Note: the PDK is modified. The flow below ran on ASAP7 with modified .lib files, in which the cells' delays, pin capacitances and power were randomly rescaled. The results are therefore not those of the original ASAP7. The other PDK files (.lef, .gds, wire RC) are unchanged.

<file path="config.mk">
export PLATFORM = asap7
export DESIGN_NAME = serial_subtractor_8bit_flat
export DESIGN_NICKNAME = d
export VERILOG_FILES = /design/src/rtl/serial_subtractor_8bit_if.sv /design/src/rtl/serial_subtractor_8bit.sv /design/src/flat_wrapper.sv
export SDC_FILE = /design/constraint.sdc
export NUM_CORES = 1
export LEC_CHECK = 0
export BUFFER_PORTS_ARGS = -buffer_cell BUFx4_ASAP7_75t_R
export CORE_ASPECT_RATIO = 1.25
export CORE_UTILIZATION = 45
export CORNER = TC
export CTS_CLUSTER_SIZE = 8
export DETAILED_ROUTE_END_ITERATION = 10
export HOLD_SLACK_MARGIN = 6.0
export PLACE_DENSITY = 0.67
export SETUP_SLACK_MARGIN = 20.0
export SYNTH_ARGS = -nofsm -noshare
export SYNTH_HDL_FRONTEND = slang
export SYNTH_SLANG_ARGS = --single-unit
export TC_NLDM_LIB_FILES = /design/modified/asap7sc7p5t_AO_RVT_TT_nldm_211120.lib /design/modified/asap7sc7p5t_INVBUF_RVT_TT_nldm_220122.lib /design/modified/asap7sc7p5t_OA_RVT_TT_nldm_211120.lib /design/modified/asap7sc7p5t_SIMPLE_RVT_TT_nldm_211120.lib /design/modified/asap7sc7p5t_SEQ_RVT_TT_nldm_220123.lib
</file>
<file path="constraint.sdc">
# times in ps, capacitances in fF
create_clock -name clk -period 630 [get_ports clk]
set_input_delay 94.5 -clock clk [delete_from_list [all_inputs] [get_ports clk]]
set_output_delay 94.5 -clock clk [all_outputs]
set_load 1 [all_outputs]
</file>
<file path="src/rtl/serial_subtractor_8bit_if.sv">
// Start/done request bus between a controller (master) and the serial subtractor (slave).
// SUB_OVERFLOW_FLAG_EN adds the signed-overflow flag ovf to the bus.
interface serial_subtractor_8bit_if #(
  parameter int WIDTH = 8
);
  logic             start;
  logic [WIDTH-1:0] a;
  logic [WIDTH-1:0] b;
  logic             bin;
  logic             busy;
  logic             done;
  logic [WIDTH-1:0] diff;
  logic             bout;
`ifdef SUB_OVERFLOW_FLAG_EN
  logic             ovf;

  modport master (output start, a, b, bin, input busy, done, diff, bout, ovf);
  modport slave  (input start, a, b, bin, output busy, done, diff, bout, ovf);
`else
  modport master (output start, a, b, bin, input busy, done, diff, bout);
  modport slave  (input start, a, b, bin, output busy, done, diff, bout);
`endif
endinterface

</file>
<file path="src/rtl/serial_subtractor_8bit.sv">
// Bit-serial subtractor: diff = a - b - bin, LSB first, one bit per clock, start/done handshake.
// Optional macro SUB_OVERFLOW_FLAG_EN adds a registered two's-complement overflow flag (bus.ovf).
module serial_subtractor_8bit #(
  parameter int WIDTH = 8
) (
  input  logic                      clk,
  input  logic                      rst,
  serial_subtractor_8bit_if.slave   bus
);

  localparam int CW = (WIDTH > 1) ? $clog2(WIDTH) : 1;
  localparam logic [CW-1:0] LAST = CW'(WIDTH - 1);

  typedef enum logic [1:0] {IDLE, RUN, DONE} state_t;

  state_t           state_q, state_d;
  logic [WIDTH-1:0] a_sh_q, a_sh_d;
  logic [WIDTH-1:0] b_sh_q, b_sh_d;
  logic [WIDTH-1:0] res_q, res_d;
  logic [WIDTH-1:0] diff_q, diff_d;
  logic [CW-1:0]    cnt_q, cnt_d;
  logic             brw_q, brw_d;
  logic             busy_q, busy_d;
  logic             done_q, done_d;
  logic             bout_q, bout_d;
  logic             load;
  logic             finish;
  logic             diff_bit;

  // A new request is only accepted when no operation is in flight.
  assign load     = bus.start && (state_q == IDLE || state_q == DONE);
  assign finish   = (state_q == RUN) && (cnt_q == LAST);
  assign diff_bit = a_sh_q[0] ^ b_sh_q[0] ^ brw_q;

  always_comb begin
    state_d = state_q;
    a_sh_d  = a_sh_q;
    b_sh_d  = b_sh_q;
    res_d   = res_q;
    diff_d  = diff_q;
    cnt_d   = cnt_q;
    brw_d   = brw_q;
    busy_d  = busy_q;
    done_d  = 1'b0;
    bout_d  = bout_q;
    case (state_q)
      IDLE, DONE: begin
        if (load) begin
          a_sh_d  = bus.a;
          b_sh_d  = bus.b;
          brw_d   = bus.bin;
          res_d   = '0;
          cnt_d   = '0;
          busy_d  = 1'b1;
          state_d = RUN;
        end else begin
          state_d = IDLE;
        end
      end
      RUN: begin
        brw_d  = (~a_sh_q[0] & b_sh_q[0]) | (~(a_sh_q[0] ^ b_sh_q[0]) & brw_q);
        res_d  = {diff_bit, res_q[WIDTH-1:1]};
        a_sh_d = a_sh_q >> 1;
        b_sh_d = b_sh_q >> 1;
        cnt_d  = cnt_q + CW'(1);
        // Publish on the last bit so diff/bout never show partial results.
        if (finish) begin
          diff_d  = res_d;
          bout_d  = brw_d;
          done_d  = 1'b1;
          busy_d  = 1'b0;
          state_d = DONE;
        end
      end
      default: begin
        state_d = IDLE;
        busy_d  = 1'b0;
      end
    endcase
  end

  always_ff @(posedge clk or posedge rst) begin
    if (rst) begin
      state_q <= IDLE;
      a_sh_q  <= '0;
      b_sh_q  <= '0;
      res_q   <= '0;
      diff_q  <= '0;
      cnt_q   <= '0;
      brw_q   <= 1'b0;
      busy_q  <= 1'b0;
      done_q  <= 1'b0;
      bout_q  <= 1'b0;
    end else begin
      state_q <= state_d;
      a_sh_q  <= a_sh_d;
      b_sh_q  <= b_sh_d;
      res_q   <= res_d;
      diff_q  <= diff_d;
      cnt_q   <= cnt_d;
      brw_q   <= brw_d;
      busy_q  <= busy_d;
      done_q  <= done_d;
      bout_q  <= bout_d;
    end
  end

  assign bus.busy = busy_q;
  assign bus.done = done_q;
  assign bus.diff = diff_q;
  assign bus.bout = bout_q;

`ifdef SUB_OVERFLOW_FLAG_EN
  // Operand MSBs are consumed by the shifters, so keep the originals for the overflow test.
  logic a_msb_q, a_msb_d;
  logic b_msb_q, b_msb_d;
  logic ovf_q, ovf_d;

  always_comb begin
    a_msb_d = a_msb_q;
    b_msb_d = b_msb_q;
    ovf_d   = ovf_q;
    if (load) begin
      a_msb_d = bus.a[WIDTH-1];
      b_msb_d = bus.b[WIDTH-1];
    end
    if (finish)
      ovf_d = (a_msb_q != b_msb_q) && (diff_bit != a_msb_q);
  end

  always_ff @(posedge clk or posedge rst) begin
    if (rst) begin
      a_msb_q <= 1'b0;
      b_msb_q <= 1'b0;
      ovf_q   <= 1'b0;
    end else begin
      a_msb_q <= a_msb_d;
      b_msb_q <= b_msb_d;
      ovf_q   <= ovf_d;
    end
  end

  assign bus.ovf = ovf_q;
`endif

endmodule
</file>
<file path="src/flat_wrapper.sv">
// flat-port wrapper written by rule: the top's interface ports become plain ports
module serial_subtractor_8bit_flat 
#(
  parameter int WIDTH = 8
)
  (clk, rst, bus_start, bus_a, bus_b, bus_bin, bus_busy, bus_done, bus_diff, bus_bout);
  serial_subtractor_8bit_if #(.WIDTH(WIDTH)) bus_i ();
  input  logic clk;
  input  logic rst;
  input wire logic [$bits(bus_i.start)-1:0] bus_start;
  input wire logic [$bits(bus_i.a)-1:0] bus_a;
  input wire logic [$bits(bus_i.b)-1:0] bus_b;
  input wire logic [$bits(bus_i.bin)-1:0] bus_bin;
  output wire logic [$bits(bus_i.busy)-1:0] bus_busy;
  output wire logic [$bits(bus_i.done)-1:0] bus_done;
  output wire logic [$bits(bus_i.diff)-1:0] bus_diff;
  output wire logic [$bits(bus_i.bout)-1:0] bus_bout;
  assign bus_i.start = bus_start;
  assign bus_i.a = bus_a;
  assign bus_i.b = bus_b;
  assign bus_i.bin = bus_bin;
  assign bus_busy = bus_i.busy;
  assign bus_done = bus_i.done;
  assign bus_diff = bus_i.diff;
  assign bus_bout = bus_i.bout;
  serial_subtractor_8bit #(.WIDTH(WIDTH)) u_core (.clk(clk), .rst(rst), .bus(bus_i));
endmodule
</file>
<file path="asap7_excerpts/config.mk">
# Excerpt of asap7/config.mk
# A value set with ?= is a default, which the design's own settings replace.
export DONT_USE_CELLS          = *x1p*_ASAP7* *xp*_ASAP7*
export DONT_USE_CELLS          += SDF* ICG*
export IO_PLACER_H             ?= M4
export IO_PLACER_V             ?= M5
export PLACE_DENSITY ?= 0.60
export MIN_ROUTING_LAYER       ?= M2
export MIN_CLK_ROUTING_LAYER   ?= M4
export MAX_ROUTING_LAYER       ?= M7
</file>
<file path="asap7_excerpts/tech.lef">
# Excerpt of asap7/lef/asap7_tech_1x_201209.lef
LAYER M2
  TYPE ROUTING ;
  DIRECTION HORIZONTAL ;
  WIDTH 0.018 ;
  PITCH 0.045 0.036 ;
END M2
LAYER M3
  TYPE ROUTING ;
  DIRECTION VERTICAL ;
  PITCH 0.036 ;
  WIDTH 0.018 ;
END M3
LAYER M4
  TYPE ROUTING ;
  DIRECTION HORIZONTAL ;
  PITCH 0.048 ;
  WIDTH 0.024 ;
END M4
LAYER M5
  TYPE ROUTING ;
  DIRECTION VERTICAL ;
  PITCH 0.048 ;
  WIDTH 0.024 ;
END M5
LAYER M6
  TYPE ROUTING ;
  DIRECTION HORIZONTAL ;
  PITCH 0.064 ;
  WIDTH 0.032 ;
END M6
LAYER M7
  TYPE ROUTING ;
  DIRECTION VERTICAL ;
  PITCH 0.064 ;
  WIDTH 0.032 ;
  TYPE ROUTING ;
  DIRECTION VERTICAL ;
END M7
# Excerpt of asap7/lef/asap7sc7p5t_28_R_1x_220121a.lef
SITE asap7sc7p5t
  CLASS CORE ;
  SIZE 0.054 BY 0.270 ;
END asap7sc7p5t
</file>
<file path="asap7_excerpts/setRC.tcl">
# Excerpt of asap7/setRC.tcl
# kohm/um and fF/um, for estimates until the routed wires are extracted.
set_layer_rc -layer M2 -resistance 4.62311E-02 -capacitance 1.84542E-01
set_layer_rc -layer M3 -resistance 3.63251E-02 -capacitance 1.53955E-01
set_layer_rc -layer M4 -resistance 2.03083E-02 -capacitance 1.89434E-01
set_layer_rc -layer M5 -resistance 1.93005E-02 -capacitance 1.71593E-01
set_layer_rc -layer M6 -resistance 1.18619E-02 -capacitance 1.76146E-01
set_layer_rc -layer M7 -resistance 1.25311E-02 -capacitance 1.47030E-01
set_wire_rc -signal -resistance 3.23151E-02 -capacitance 1.73323E-01
set_wire_rc -clock -resistance 5.13971E-02 -capacitance 1.44549E-01
</file>
<file path="asap7_excerpts/modified/cells.lib">
/* modified .lib: these are not the original PDK's values */
/* Excerpt of the modified library that the flow read. Cells: for some kinds of gate, the type with
   the most instances after synthesis (run 1). Some cells of the worst setup path after synthesis
   (run 1) are included. Delay tables are given for some arcs of that path, cut to the rows and
   columns near its slews and loads. Further tables are examples, with their first few index points
   only. Units and nominal conditions, the same in each file, are given once. Other cells,
   attributes and tables are omitted. */
/* /design/modified/asap7sc7p5t_AO_RVT_TT_nldm_211120.lib (modified) */
library (asap7sc7p5t_AO_RVT_TT_nldm_211120) {
  delay_model : table_lookup;
  capacitive_load_unit (1,ff);
  leakage_power_unit : "1pW";
  time_unit : "1ps";
  voltage_unit : "1V";
  nom_voltage : 0.7;
  lu_table_template (delay_template_7x7_x1) {
    variable_1 : input_net_transition;
    variable_2 : total_output_net_capacitance;
  }
  power_lut_template (power_template_7x7_x1) {
    variable_1 : input_transition_time;
    variable_2 : total_output_net_capacitance;
  }
  cell (AO221x1_ASAP7_75t_R) {
    area : 0.1458;
    leakage_power () {
      value : 90.5346;
    }
    pin (Y) {
      direction : output;
      function : "(A1 * A2) + (B1 * B2) + (C)";
      timing () {
        related_pin : "A1";
        timing_sense : positive_unate;
        timing_type : combinational;
        cell_rise (delay_template_7x7_x1) {
          index_1 ("5, 10, 20");
          index_2 ("0.72, 1.44, 2.88");
          values ( \
            "26.0695, 29.9439, 36.5866", \
            "27.5364, 31.4074, 38.0496", \
            "30.8585, 34.7384, 41.3624" \
          );
        }
      }
      internal_power () {
        related_pin : "C";
        when : "(!A1 * !A2 * !B1 * !B2)";
        rise_power (power_template_7x7_x1) {
          index_1 ("5, 10, 20");
          index_2 ("0.72, 1.44, 2.88");
          values ( \
            "0.125761, 0.130818, 0.135565", \
            "0.122739, 0.127579, 0.13266", \
            "0.116862, 0.120298, 0.124179" \
          );
        }
      }
    }
    pin (A1) {
      direction : input;
      capacitance : 0.462472;
    }
    pin (A2) {
      direction : input;
      capacitance : 0.428854;
    }
    pin (B1) {
      direction : input;
      capacitance : 0.507479;
    }
    pin (B2) {
      direction : input;
      capacitance : 0.475255;
    }
    pin (C) {
      direction : input;
      capacitance : 0.472025;
    }
  }
}
/* /design/modified/asap7sc7p5t_INVBUF_RVT_TT_nldm_220122.lib (modified) */
library (asap7sc7p5t_INVBUF_RVT_TT_nldm_211120) {
  lu_table_template (delay_template_7x7_x1) {
    variable_1 : input_net_transition;
    variable_2 : total_output_net_capacitance;
  }
  power_lut_template (power_template_7x7_x1) {
    variable_1 : input_transition_time;
    variable_2 : total_output_net_capacitance;
  }
  cell (BUFx2_ASAP7_75t_R) {
    area : 0.0729;
    leakage_power () {
      value : 65.4845;
    }
    pin (Y) {
      direction : output;
      function : "A";
    }
    pin (A) {
      direction : input;
      capacitance : 0.667849;
    }
  }
  cell (BUFx6f_ASAP7_75t_R) {
    area : 0.1458;
    pin (Y) {
      direction : output;
      function : "A";
      timing () {
        related_pin : "A";
        timing_sense : positive_unate;
        timing_type : combinational;
        cell_fall (delay_template_7x7_x1) {
          index_1 ("10, 20");
          index_2 ("11.52, 23.04");
          values ( \
            "17.5407, 22.5146", \
            "20.1626, 25.1246" \
          );
        }
      }
    }
    pin (A) {
      direction : input;
      capacitance : 1.50359;
    }
  }
  cell (INVx1_ASAP7_75t_R) {
    area : 0.04374;
    leakage_power () {
      value : 44.5082;
    }
    pin (Y) {
      direction : output;
      function : "!A";
      internal_power () {
        related_pin : "A";
        rise_power (power_template_7x7_x1) {
          index_1 ("5, 10, 20");
          index_2 ("0.72, 1.44");
          values ( \
            "0.181148, 0.185888", \
            "0.173193, 0.177665", \
            "0.170404, 0.17323" \
          );
        }
      }
    }
    pin (A) {
      direction : input;
      capacitance : 0.855501;
    }
  }
  cell (INVx5_ASAP7_75t_R) {
    area : 0.10206;
    pin (Y) {
      direction : output;
      function : "!A";
      timing () {
        related_pin : "A";
        timing_sense : negative_unate;
        timing_type : combinational;
        cell_rise (delay_template_7x7_x1) {
          index_1 ("10, 20, 40");
          index_2 ("2.88, 5.76");
          values ( \
            "6.05438, 7.93123", \
            "8.00492, 10.4968", \
            "10.6743, 14.1792" \
          );
        }
      }
    }
    pin (A) {
      direction : input;
      capacitance : 4.01234;
    }
  }
}
/* /design/modified/asap7sc7p5t_OA_RVT_TT_nldm_211120.lib (modified) */
library (asap7sc7p5t_OA_RVT_TT_nldm_211120) {
  lu_table_template (delay_template_7x7_x1) {
    variable_1 : input_net_transition;
    variable_2 : total_output_net_capacitance;
  }
  cell (OA21x2_ASAP7_75t_R) {
    area : 0.10206;
    pin (Y) {
      direction : output;
      function : "(A1 * B) + (A2 * B)";
      timing () {
        related_pin : "A2";
        timing_sense : positive_unate;
        timing_type : combinational;
        cell_rise (delay_template_7x7_x1) {
          index_1 ("5, 10");
          index_2 ("1.44, 2.88");
          values ( \
            "17.8252, 21.0203", \
            "19.1042, 22.3004" \
          );
        }
      }
    }
    pin (A1) {
      direction : input;
      capacitance : 0.643433;
    }
    pin (A2) {
      direction : input;
      capacitance : 0.678474;
    }
    pin (B) {
      direction : input;
      capacitance : 0.664279;
    }
  }
  cell (OAI22x1_ASAP7_75t_R) {
    area : 0.1458;
    leakage_power () {
      value : 96.7692;
    }
    pin (Y) {
      direction : output;
      function : "(!A1 * !A2) + (!B1 * !B2)";
    }
    pin (A1) {
      direction : input;
      capacitance : 1.24151;
    }
    pin (A2) {
      direction : input;
      capacitance : 1.40151;
    }
    pin (B1) {
      direction : input;
      capacitance : 1.13535;
    }
    pin (B2) {
      direction : input;
      capacitance : 1.30128;
    }
  }
}
/* /design/modified/asap7sc7p5t_SIMPLE_RVT_TT_nldm_211120.lib (modified) */
library (asap7sc7p5t_SIMPLE_RVT_TT_nldm_211120) {
  lu_table_template (delay_template_7x7_x1) {
    variable_1 : input_net_transition;
    variable_2 : total_output_net_capacitance;
  }
  cell (AND3x1_ASAP7_75t_R) {
    area : 0.08748;
    leakage_power () {
      value : 81.6156;
    }
    pin (Y) {
      direction : output;
      function : "(A * B * C)";
      timing () {
        related_pin : "A";
        timing_sense : positive_unate;
        timing_type : combinational;
        cell_rise (delay_template_7x7_x1) {
          index_1 ("5, 10, 20");
          index_2 ("0.72, 1.44");
          values ( \
            "19.9319, 23.3739", \
            "21.1111, 24.5961", \
            "23.7192, 27.1041" \
          );
        }
      }
    }
    pin (A) {
      direction : input;
      capacitance : 0.613345;
    }
    pin (B) {
      direction : input;
      capacitance : 0.575136;
    }
    pin (C) {
      direction : input;
      capacitance : 0.574382;
    }
  }
  cell (FAx1_ASAP7_75t_R) {
    area : 0.20412;
    leakage_power () {
      value : 93.3632;
    }
    pin (CON) {
      direction : output;
      function : "(!A * !B) + (!A * !CI) + (!B * !CI)";
      timing () {
        related_pin : "A";
        timing_sense : negative_unate;
        timing_type : combinational;
        cell_rise (delay_template_7x7_x1) {
          index_1 ("5, 10, 20");
          index_2 ("0.72, 1.44");
          values ( \
            "14.7663, 19.0979", \
            "15.9963, 20.3692", \
            "18.1971, 22.5646" \
          );
        }
      }
    }
    pin (SN) {
      direction : output;
      function : "(A * B * !CI) + (A * !B * CI) + (!A * B * CI) + (!A * !B * !CI)";
    }
    pin (A) {
      direction : input;
      capacitance : 1.84523;
    }
    pin (B) {
      direction : input;
      capacitance : 2.01668;
    }
    pin (CI) {
      direction : input;
      capacitance : 1.5094;
    }
  }
  cell (NAND2x1_ASAP7_75t_R) {
    area : 0.08748;
    leakage_power () {
      value : 85.7614;
    }
    pin (Y) {
      direction : output;
      function : "(!A) + (!B)";
      timing () {
        related_pin : "A";
        timing_sense : negative_unate;
        timing_type : combinational;
        cell_rise (delay_template_7x7_x1) {
          index_1 ("5, 10, 20");
          index_2 ("0.72, 1.44");
          values ( \
            "6.33003, 8.13819", \
            "7.37642, 9.24394", \
            "9.60793, 11.4402" \
          );
        }
      }
    }
    pin (A) {
      direction : input;
      capacitance : 1.45557;
    }
    pin (B) {
      direction : input;
      capacitance : 1.45579;
    }
  }
  cell (NOR3x1_ASAP7_75t_R) {
    area : 0.16038;
    leakage_power () {
      value : 86.1911;
    }
    pin (Y) {
      direction : output;
      function : "(!A * !B * !C)";
      timing () {
        related_pin : "A";
        timing_sense : negative_unate;
        timing_type : combinational;
        cell_rise (delay_template_7x7_x1) {
          index_1 ("5, 10, 20");
          index_2 ("0.72, 1.44");
          values ( \
            "6.59761, 8.74879", \
            "7.56727, 9.7781", \
            "9.29297, 11.8354" \
          );
        }
      }
    }
    pin (A) {
      direction : input;
      capacitance : 1.84218;
    }
    pin (B) {
      direction : input;
      capacitance : 1.78949;
    }
    pin (C) {
      direction : input;
      capacitance : 1.72928;
    }
  }
  cell (OR3x1_ASAP7_75t_R) {
    area : 0.08748;
    leakage_power () {
      value : 89.8957;
    }
    pin (Y) {
      direction : output;
      function : "(A) + (B) + (C)";
      timing () {
        related_pin : "C";
        timing_sense : positive_unate;
        timing_type : combinational;
        cell_fall (delay_template_7x7_x1) {
          index_1 ("20, 40");
          index_2 ("0.72, 1.44, 2.88, 5.76");
          values ( \
            "33.9671, 37.8822, 44.3411, 55.5637", \
            "37.9869, 41.9406, 48.4442, 59.6352" \
          );
        }
      }
    }
    pin (A) {
      direction : input;
      capacitance : 0.875433;
    }
    pin (B) {
      direction : input;
      capacitance : 0.818532;
    }
    pin (C) {
      direction : input;
      capacitance : 0.818955;
    }
  }
  cell (TIEHIx1_ASAP7_75t_R) {
    area : 0.04374;
    leakage_power () {
      value : 0.754076;
    }
    pin (H) {
      direction : output;
      function : "1";
    }
  }
}
/* /design/modified/asap7sc7p5t_SEQ_RVT_TT_nldm_220123.lib (modified) */
library (asap7sc7p5t_SEQ_RVT_TT_nldm_220123) {
  lu_table_template (delay_template_7x7) {
    variable_1 : input_net_transition;
    variable_2 : total_output_net_capacitance;
  }
  power_lut_template (passive_power_template_7x1) {
    variable_1 : input_transition_time;
  }
  cell (DFFASRHQNx1_ASAP7_75t_R) {
    area : 0.37908;
    leakage_power () {
      value : 184.675;
    }
    pin (QN) {
      direction : output;
      function : "IQN";
      timing () {
        related_pin : "CLK";
        timing_sense : non_unate;
        timing_type : rising_edge;
        cell_fall (delay_template_7x7) {
          index_1 ("5, 10");
          index_2 ("5.76, 11.52");
          values ( \
            "80.6453, 102.26", \
            "82.3745, 103.994" \
          );
        }
      }
    }
    pin (CLK) {
      direction : input;
      capacitance : 0.680462;
      internal_power () {
        when : "(!D * !RESETN * !SETN * !QN)";
        rise_power (passive_power_template_7x1) {
          index_1 ("5, 10, 20");
          values ( \
            "0.229632, 0.227133, 0.222936" \
          );
        }
      }
    }
    pin (D) {
      direction : input;
      capacitance : 0.825668;
    }
    pin (RESETN) {
      direction : input;
      capacitance : 1.08749;
    }
    pin (SETN) {
      direction : input;
      capacitance : 1.58679;
    }
    ff (IQN,IQNN) {
      clear : "!SETN";
      clocked_on : "CLK";
      next_state : "!D";
      preset : "!RESETN";
    }
  }
}
</file>
# results with the modified .lib
The excerpt's cells in the synthesized netlist (run 1)

Instances and area:

| cell type        | count | total area (um2) |
|---|---|---|
| DFFASRHQNx1      | 40    | 15.163 |
| INVx1            | 37    | 1.618 |
| AND3x1           | 16    | 1.400 |
| AO221x1          | 15    | 2.187 |
| BUFx2            | 10    | 0.729 |
| OAI22x1          | 7     | 1.021 |
| BUFx6f           | 2     | 0.292 |
| OR3x1            | 2     | 0.175 |
| FAx1             | 1     | 0.204 |
| NOR3x1           | 1     | 0.160 |
| INVx5            | 1     | 0.102 |
| OA21x2           | 1     | 0.102 |
| NAND2x1          | 1     | 0.087 |
| TIEHIx1          | 1     | 0.044 |
| other types (11) | 33    | 3.951 |
| all cells        | 168   | 27.235 |

Slew, load and delay along the worst setup path after synthesis (run 1)

Ideal clock, no wire load.

Path type: register to register
Clock arrival at the launching flip-flop: 0.0 ps

Arc by arc:

| cell type   | pins      | transitions  | slew at the input (ps) | fanout | load capacitance (fF) | cell delay (ps) | arrival at the output (ps) |
|---|---|---|---|---|---|---|---|
| DFFASRHQNx1 | CLK to QN | rise to fall | 0.0                    | 6      | 5.99                  | 79.8            | 79.8 |
| OR3x1       | B to Y    | fall to fall | 57.9                   | 4      | 2.67                  | 51.6            | 131.4 |
| OR3x1       | C to Y    | fall to fall | 28.0                   | 1      | 1.50                  | 39.8            | 171.2 |
| BUFx6f      | A to Y    | fall to fall | 19.4                   | 10     | 12.41                 | 20.4            | 191.6 |
| INVx5       | A to Y    | fall to rise | 13.9                   | 2      | 1.50                  | 5.8             | 197.4 |
| OA21x2      | A2 to Y   | rise to rise | 5.6                    | 1      | 0.83                  | 16.6            | 214.0 |

Data arrival time: 214.0 ps
Data required time: 611.2 ps
Slack: 397.3 ps

# results with the modified .lib
==> run_results.csv, run 1 <==
group,metric,value,unit
floorplan,dieWidth,8.96,um
route,ant_nets,0,
sta,fmax,2690,MHz
route,routed_wl,446,um
critical_path,r2r-end,"u_core.a_sh_q[3]",
route,via_per_inst,6.02,
grt,grt_max_degree,41,
synthesis,ys_seq_area_frac,0.557,
clock_network,clockBufferDepth,2,
grt,grt_pass1_wl,764,um
pwr,powerDensity,10600,mW/mm^2
sta,fin_crit,372,ps
final_layout,layout-drive-gt1-share,0.209,
sta,slew_violations,0,
place,dpl_cell_area,32.9,sq um
min_path,worstHoldStart,"u_core.res_q[1]",
place,pre_cts_ws,262,ps
final_layout,stdcell_area,33.7,sq um
min_path,hold_class,"reg2reg",
place,dp.cells,288,
grt,grt_pass1_vias,1701,
pwr,ir_worst_vdd,1.77,mV
flow_run,drv_cap,0,
sta,setup_violations,0,
critical_path,worstPathArrival,397,ps
place,portBuffers,30,
clock_network,cts_max_level,2,
sta,finalCritPeriodShare,0.590,
clock_network,clock_sinks,40,
sta,fin_skew,5.19,ps
synthesis,synth_area,27.2,sq um
sta,tns,0,ps
final_layout,area_growth,23.8,%
route,first_iter_violations,58,
clock_network,cts_tree,"built",
synthesis,syn_avg_cell_area,0.162,sq um
clock_network,clk_pin_slew,36,ps
clock_network,root_buffer,"BUFx2",
final_layout,layout.nets,254,
floorplan,die-height,10.7,um
synthesis,synth.top_cell.area_share,0.557,
floorplan,core.rowCount,31,
synthesis,yosys.cell_types.count,25,
route,drt-wirelength-per-cell,1.51,um
floorplan,pin_count,31,
synthesis,synthTopCellsByArea,"DFFASRHQNx1 56%, AO221x1 8.0%, INVx1 5.9%",
critical_path,critPathLaunchType,"flip-flop",
sta,rsz0062_at_grt,"no",
synthesis,synthCells,168,
pwr,p_leak,0.0126,uW
floorplan,die_area,95.8,sq um
clock_network,clock_latency,44,ps
synthesis,ys_warn_count,1,
synthesis,ys.flop_type,"DFFASRHQNx1",
grt,grt_use_total,0.0631,
floorplan,coreArea,57.9,sq um
critical_path,timing.critical_path.from,"u_core.state_q[0]",
route,vias,1781,
clock_network,cts_buffers,5,
critical_path,r2r_start,"u_core.state_q[0]",
sta,worstMarginPinSlew,168,ps
sta,fin_hold_ws,56.7,ps
clock_network,cts_hold_buf,0,
critical_path,worstSetupPathType,"reg2reg",
sta,slew_headroom,0.476,
place,gp_congestion,0.521,
synthesis,synth-seq-cells,40,
critical_path,required,655,ps
clock_network,postCtsResizedCells,0,
clock_network,postCtsSetupBuffers,0,
critical_path,cp-endpoint,"u_core.a_sh_q[3]",
grt,overflow,0,
route,first_pass_iters,4,
place,dp_hpwl,319,um
synthesis,yosysTopAreaCell,"DFFASRHQNx1",
sta,fin_ws,258,ps
outcome,status,"finished clean",
floorplan,start_util,0.471,
sta,hold_viol_final,0,
route,post-route-drc-count,0,
final_layout,diodes,0,
critical_path,reg2reg_slack,258,ps
synthesis,async_flop_share,1.00,
critical_path,end_kind,"flip-flop",
final_layout,fin_cells,296,
critical_path,reg2reg_depth,3,
critical_path,path_max_fanout,22,
==> cells by family after synthesis <==
family | synth area share
adder cells (fa/ha/maj) | 0.00749
flip-flops | 0.557
AND/OR/NAND/NOR | 0.113
AO/OA/AOI/OAI | 0.220
other | 0.00161
buffers and inverters | 0.101
==> sequential cells by signal, summed over array words and instances (netlist names), 2 cells and up <==
name,flops
u_core.cnt_q,3
u_core.state_q,2
u_core.a_sh_q,8
u_core.bus.diff,8
u_core.res_q,7
u_core.b_sh_q,8
==> area by class of cell <==
cell class / instances / area, sq um
Clock buffer: 7 / 0.787
Multi-Input combinational cell: 77 / 9.29
Sequential cell: 40 / 15.2
Clock inverter: 1 / 0.0583
Timing Repair Buffer: 31 / 3.15
Tie cell: 40 / 1.75
Tap cell: 62 / 1.81
Fill cell: 330 / 24.1
Inverter: 38 / 1.72
==> Yosys cell counts (2+ instances only) <==
library cell,n
AND2x2,2
AND3x1,16
AND4x1,8
AO21x1,3
AO221x1,15
AO31x2,2
AO32x1,3
AOI21x1,9
BUFx2,10
BUFx6f,2
DFFASRHQNx1,40
INVx1,37
OA31x2,2
OAI22x1,7
OR3x1,2
==> worst min path at each step <==
| stage | endpoint | depth (start not counted) | slack [ps] |
|---|---|---|---|
| after floorplan | u_core.res_q[1] | 1 | 56 |
| after global placement | u_core.res_q[1] | 1 | 59 |
| after detailed placement | u_core.res_q[1] | 1 | 58 |
| after CTS | u_core.res_q[1] | 1 | 57 |
| after global routing | u_core.res_q[1] | 1 | 59 |
| final | u_core.res_q[1] | 1 | 57 |
==> where the power goes <==
| group | internal (uW) | switching (uW) | total (uW) |
|---|---|---|---|
| clock | 18.1 | 32.5 | 50.6 |
| combinational | 85.8 | 82.0 | 168 |
| sequential | 104 | 36.4 | 140 |
==> metrics by stage <==
step	power, uW	util
after global routing	373	0.583
after global placement	309	0.568
after floorplan	287	-
after CTS	361	0.583
after detailed placement	311	0.568
final	359	0.583
==> worst max-delay path: stages (launching register included) <==
cell and delay [ps]:
DFFASRHQNx1 134, INVx1 76, AOI21x1 86, AO221x1 52
==> routing by layer <==
metal  routed length [um]  track usage  part of all wire
M2                    153        0.128              0.34
M3                    231        0.132              0.52
M4                     45       0.0246              0.10
M7                      0            0                 0
M5                     15       0.0231             0.034
M6                      0            0                 0
==> cell usage in the layout, fill, tap and decap left out <==
cell type	netlist	final
OR2x2	1	1
AO221x1	15	15
AND3x1	16	16
OAI22x1	7	7
AND2x2	2	2
INVx5	1	1
TIEHIx1	1	40
AO21x1	3	3
AOI21x1	9	9
NOR3x1	1	1
OA31x2	2	2
NOR2x1	1	1
AO32x1	3	3
OR3x1	2	2
OA211x2	1	1
DFFASRHQNx1	40	40
INVx1	37	37
FAx1	1	1
AO31x2	2	2
AND4x1	8	8
OR4x1	1	1
NAND2x1	1	1
BUFx4	0	31
INVx2	0	1
BUFx3	0	1
BUFx16f	0	1
BUFx2	10	5
OA21x2	1	1
Note: power is estimated with default switching activity, not from simulation.
==> inputs of run 2 (changes only) <==
ABC_AREA = 1   (was unset)
PLACE_DENSITY = 0.68   (was 0.67)
clock period = 340 ps   (was 630 ps; I/O delays follow)
# results with the modified .lib
==> run 2 against run 1 <==
Against the previous run:
- clock power grew 86%
- hold slack lost 39 ps
- global-route usage shrank 0.73 points
- wire length grew 9.0%
- first-iteration DRC count shrank 40%
- fmax grew 55%
- register-to-register slack lost 160 ps
- critical endpoint is now u_core.a_sh_q[1]
==> run_results.csv, run 2 <==
group,metric,value,unit
final_layout,fillCellCount,415,
route,vias,1917,
critical_path,worstPathArrival,268,ps
final_layout,area_growth,19.8,%
grt,overflow,0,
sta,worstMarginPinSlew,190,ps
final_layout,regArea,15.2,sq um
clock_network,clk_pin_slew,35,ps
critical_path,crit_top_cell,"NAND2x2",
pwr,p_leak,0.0170,uW
place,portBuffers,30,
route,drt-wirelength-per-cell,1.31,um
clock_network,clock_latency,44,ps
grt,grt_pass1_wl,825,um
floorplan,die_area,113,sq um
synthesis,ys_warn_count,1,
pwr,ir_worst_vdd,5.76,mV
critical_path,critPathLaunchType,"flip-flop",
critical_path,worstSetupPathType,"reg2reg",
synthesis,synthCells,233,
grt,grt_pass1_vias,1904,
floorplan,start_util,0.463,
synthesis,post-synth-top-count-cell,"INVx1",
clock_network,clockBufferDepth,2,
sta,fmax,4180,MHz
sta,finalCritPeriodShare,0.704,
clock_network,postCtsResizedCells,0,
floorplan,pin_count,31,
grt,grt_use_total,0.0558,
sta,tns,0,ps
synthesis,yosys.cell_types.count,20,
clock_network,postCtsSetupBuffers,0,
critical_path,reg2reg_slack,101,ps
critical_path,crit_chain,"NAND2x1 > NAND2x2 > INVx4 > NAND2x2 > NAND2x2",
route,routed_wl,486,um
sta,fin_crit,239,ps
final_layout,diodes,0,
sta,slew_headroom,0.406,
route,first_iter_violations,35,
sta,fin_skew,5.35,ps
route,post-route-drc-count,0,
final_layout,utilization,0.555,
critical_path,slowest_delay,88,ps
outcome,status,"finished clean",
place,dp_hpwl,350,um
pwr,power.total,862,uW
floorplan,core.rowCount,35,
clock_network,cts_tree,"built",
sta,slew_violations,0,
synthesis,ys.flop_type,"DFFASRHQNx1",
route,ant_nets,0,
sta,hold_viol_final,0,
route,first_pass_iters,3,
synthesis,ys_seq_area_frac,0.452,
final_layout,multi_input_area,15.1,sq um
min_path,hold_class,"in2reg",
synthesis,syn_avg_cell_area,0.144,sq um
synthesis,synth.top_cell.area_share,0.452,
clock_network,cts_hold_buf,0,
critical_path,critPathTopFamily,"flip-flops",
flow_run,drv_cap,0,
place,gp_congestion,0.520,
clock_network,clock_sinks,40,
sta,setup_violations,0,
clock_network,cts_buffers,5,
synthesis,synth_commonest_cells,"42 x INVx1, 40 x DFFASRHQNx1, 34 x NOR2x1",
floorplan,coreArea,72.5,sq um
critical_path,end_kind,"flip-flop",
critical_path,slowest_stage,"DFFASRHQNx1",
final_layout,layout-drive-gt1-share,0.227,
sta,rsz0062_at_grt,"no",
floorplan,dieWidth,9.73,um
floorplan,die-height,11.7,um
final_layout,final_common_cell,"INVx1",
pwr,powerDensity,21400,mW/mm^2
clock_network,cts_max_level,2,
critical_path,required,369,ps
final_layout,mostFrequentLayoutCells,"41 x INVx1, 40 x DFFASRHQNx1, 40 x TIEHIx1, 34 x NOR2x1, 31 x BUFx4",
clock_network,root_buffer,"BUFx2",
critical_path,path_buf_inv,1,
synthesis,yosysTopAreaCell,"DFFASRHQNx1",
grt,grt_max_degree,41,
synthesis,synth-seq-cells,40,
synthesis,synthTopCellsByArea,"DFFASRHQNx1 45%, NAND2x2 9.6%, NOR2x1 8.9%",
synthesis,synth_area,33.6,sq um
final_layout,layout.nets,320,
critical_path,path_max_fanout,17,
synthesis,async_flop_share,1.00,
route,via_per_inst,5.18,
==> run 2: report_power, final <==
| group | internal (uW) | switching (uW) | leakage [uW] |
|---|---|---|---|
| Sequential | 185 | 66.7 | 0.00422 |
| Clock | 33.6 | 60.7 | 0.000511 |
| Combinational | 178 | 338 | 0.0123 |
==> run 2: routing by layer <==
| metal | up-vias | track usage | routed length [um] |
|---|---|---|---|
| M2 | 1052 | 0.118 | 196 |
| M1 | 785 | - | - |
| M4 | 24 | 0.0187 | 22 |
| M3 | 56 | 0.116 | 245 |
| M7 | - | 0 | 0 |
| M5 | 0 | 0.0204 | 21 |
| M6 | 0 | 0 | 0 |
==> run 2: area by class of cell <==
type,count,area share
sequential,40,0.377
multi-input combinational,135,0.375
timing repair buffer,33,0.0827
tap,70,0.0508
inverter,44,0.0497
tie,40,0.0435
clock buffer,7,0.0196
clock inverter,1,0.00145
==> run 2: stage by stage <==
step                      instances  area [sq um]  hold WS (ps)  setup WS [ps]
after floorplan                 272          35.3          53.7            150
after global placement          362          39.4          57.8            106
after detailed placement        362          39.4          58.1            104
after CTS                       370          40.2          17.5            101
after global routing            370          40.2          14.4           94.5
final                           370          40.2          18.1            101
==> run 2: kinds of logic after synthesis <==
group                    count (synthesis)  share of synthesized area
adder cells (fa/ha/maj)                  1                    0.00608
buffers and inverters                   57                     0.0977
AO/OA/AOI/OAI                           21                     0.0808
other                                    1                    0.00130
flip-flops                              40                      0.452
XOR/XNOR                                 1                    0.00478
AND/OR/NAND/NOR                        112                      0.358
==> run 2: final timing paths <==
check / from / end / cells past startpoint
max: u_core.state_q[0] / u_core.a_sh_q[1] / 5
min: bus_a[7] / u_core.a_sh_q[7] / 3
max reg2reg: u_core.state_q[0] / u_core.a_sh_q[1] / 5
min reg2reg: u_core.res_q[1] / u_core.res_q[1] / 1
max in group asynchronous: rst / u_core.b_sh_q[0] / 2
min in group asynchronous: rst / u_core.a_sh_q[5] / 2
==> run 2: worst reg2reg max path, delay by kind of cell (launching register included) <==
kind / cells / stage delay (ps)
buf+inv: 1 / 39
flops: 1 / 88
simple gates: 4 / 98
==> inputs of run 3 (changes only) <==
ABC_AREA = 0   (was 1)
PLACE_DENSITY = 0.67   (was 0.68)
clock period = 230 ps   (was 340 ps; I/O delays follow)
# results with the modified .lib
==> run 3 against run 2 <==
Against the previous run:
- final cell count is 17% lower
- design area is 13% lower
- first-iteration DRC count is 11% higher
- hold slack worse by 12 ps
- clock skew is 0.16 ps lower
- setup slack worse by 84 ps
- clock power is 52% higher
- critical path type unchanged
- count of clock-buffer cells in the layout is 1 higher
- largest power group unchanged
- wire length is 14% lower
==> run_results.csv, run 3 (same netlist as run 1, synthesis figures left out) <==
group,metric,value,unit
min_path,hold_class,"in2async",
grt,grt_pass1_wl,752,um
place,pre_cts_ws,17.8,ps
sta,fin_ws,16.5,ps
route,drt-wirelength-per-cell,1.36,um
critical_path,reg2reg_depth,5,
floorplan,die-height,10.7,um
floorplan,die_area,95.8,sq um
flow_run,drv_cap,0,
sta,hold_viol_final,0,
clock_network,cts_hold_buf,0,
final_layout,area_growth,28.5,%
grt,grt_max_degree,31,
route,first_pass_iters,4,
critical_path,critPathLaunchType,"flip-flop",
floorplan,dieWidth,8.96,um
clock_network,cts_buffers,5,
final_layout,diodes,0,
sta,rsz0062_at_grt,"yes",
critical_path,crit_chain,"OR3x1 > OR3x1 > BUFx5 > INVx5 > OA21x2",
place,dp_hpwl,323,um
route,ant_nets,0,
floorplan,pin_count,31,
floorplan,start_util,0.471,
clock_network,root_buffer,"BUFx2",
clock_network,cts_tree,"built",
final_layout,multi_input_area,9.29,sq um
route,vias,1764,
final_layout,fillCellCount,315,
critical_path,crit_top_cell,"OR3x1",
critical_path,reg2reg_slack,17,ps
sta,fin_crit,213,ps
final_layout,regArea,15.2,sq um
place,portBuffers,30,
critical_path,worstPathArrival,245,ps
final_layout,layout-drive-gt1-share,0.248,
route,via_per_inst,5.73,
clock_network,cts_max_level,2,
critical_path,path_max_fanout,10,
grt,grt_use_total,0.0610,
pwr,ir_worst_vdd,6.54,mV
grt,grt_pass1_vias,1753,
sta,fin_skew,5.19,ps
route,post-route-drc-count,0,
floorplan,core.rowCount,31,
clock_network,clock_sinks,40,
sta,slew_violations,0,
critical_path,slowest_stage,"DFFASRHQNx1",
route,routed_wl,420,um
floorplan,coreArea,57.9,sq um
final_layout,layout.nets,266,
critical_path,end_kind,"flip-flop",
final_layout,mostFrequentLayoutCells,"40 x DFFASRHQNx1, 40 x TIEHIx1, 37 x INVx1, 30 x BUFx4, 16 x AND3x1",
clock_network,clk_pin_slew,36,ps
sta,worstMarginPinSlew,101,ps
sta,finalCritPeriodShare,0.928,
clock_network,clockBufferDepth,2,
critical_path,worstSetupPathType,"reg2reg",
route,first_iter_violations,39,
sta,setup_violations,0,
critical_path,slowest_delay,71,ps
clock_network,clock_latency,44,ps
sta,fmax,4680,MHz
grt,overflow,0,
place,gp_congestion,0.495,
place,dpl_cell_area,33.9,sq um
critical_path,required,262,ps
pwr,p_leak,0.0135,uW
pwr,powerDensity,29200,mW/mm^2
final_layout,stdcell_area,35.0,sq um
outcome,status,"finished clean",
sta,slew_headroom,0.684,
## run 3: changes by cell type in the layout (fill, tap and decap cells not counted), moves of 8 or more
cell,delta
AND4x1,+8
AO221x1,+15
AOI21x1,+8
NAND2x1,-29
NAND2x2,-22
NAND3x1,-10
NOR2x1,-33
OAI21x1,-11
## run 3: metal layers
metal  track usage  wire length (um)  up-vias
M2           0.122               149      958
M1               -                 -      692
M4          0.0277                41       18
M5          0.0204                13        0
M3           0.127               215       96
M7               0                 0        -
M6               0                 0        0
## run 3: where the power goes
group	switching (uW)	internal, uW	total, uW
sequential	64.9	285	349
combinational	265	262	528
clock	88.5	54.7	143
total	419	601	1020
## run 3: layout make-up
type	count	share of cell area
Sequential cell	40	0.433
Multi-Input combinational cell	77	0.265
Timing Repair Buffer	43	0.124
Tap cell	62	0.0517
Tie cell	40	0.0500
Inverter	38	0.0492
Clock buffer	8	0.0263
## run 3: path summary, 6_finish.rpt
check / start / endpoint
setup / recovery: u_core.cnt_q[1] / u_core.bus.diff[7]
hold / removal: rst / u_core.b_sh_q[4]
setup reg to reg: u_core.cnt_q[1] / u_core.bus.diff[7]
hold reg to reg: u_core.res_q[1] / u_core.res_q[1]
max in group asynchronous: rst / u_core.brw_q
min in group clk: bus_b[7] / u_core.b_sh_q[7]
## run 3: metrics by stage
step                      power, uW  instances  utilization  setup TNS (ps)  hold slack (ps)
after floorplan                 786        207            -           -1.31             48.3
after global placement          873        298        0.585               0             58.6
after detailed placement        878        298        0.585               0             58.5
after CTS                      1020        307        0.603               0             6.65
after global routing           1060        308        0.605               0             6.23
final                          1020        308        0.605               0             5.95
## run 3: worst max-delay path: cells and delay by family (launching register included)
kind | cells | cell delay (ps)
flops | 1 | 71
buf+inv | 2 | 32
compound gates | 1 | 17
simple gates | 2 | 79
## run 3: repair_timing
action                     CTS  global route
setup buffers                1             1
setup endpoints to repair   31            16
gates resized for setup      1             0
pin swaps                    1             0
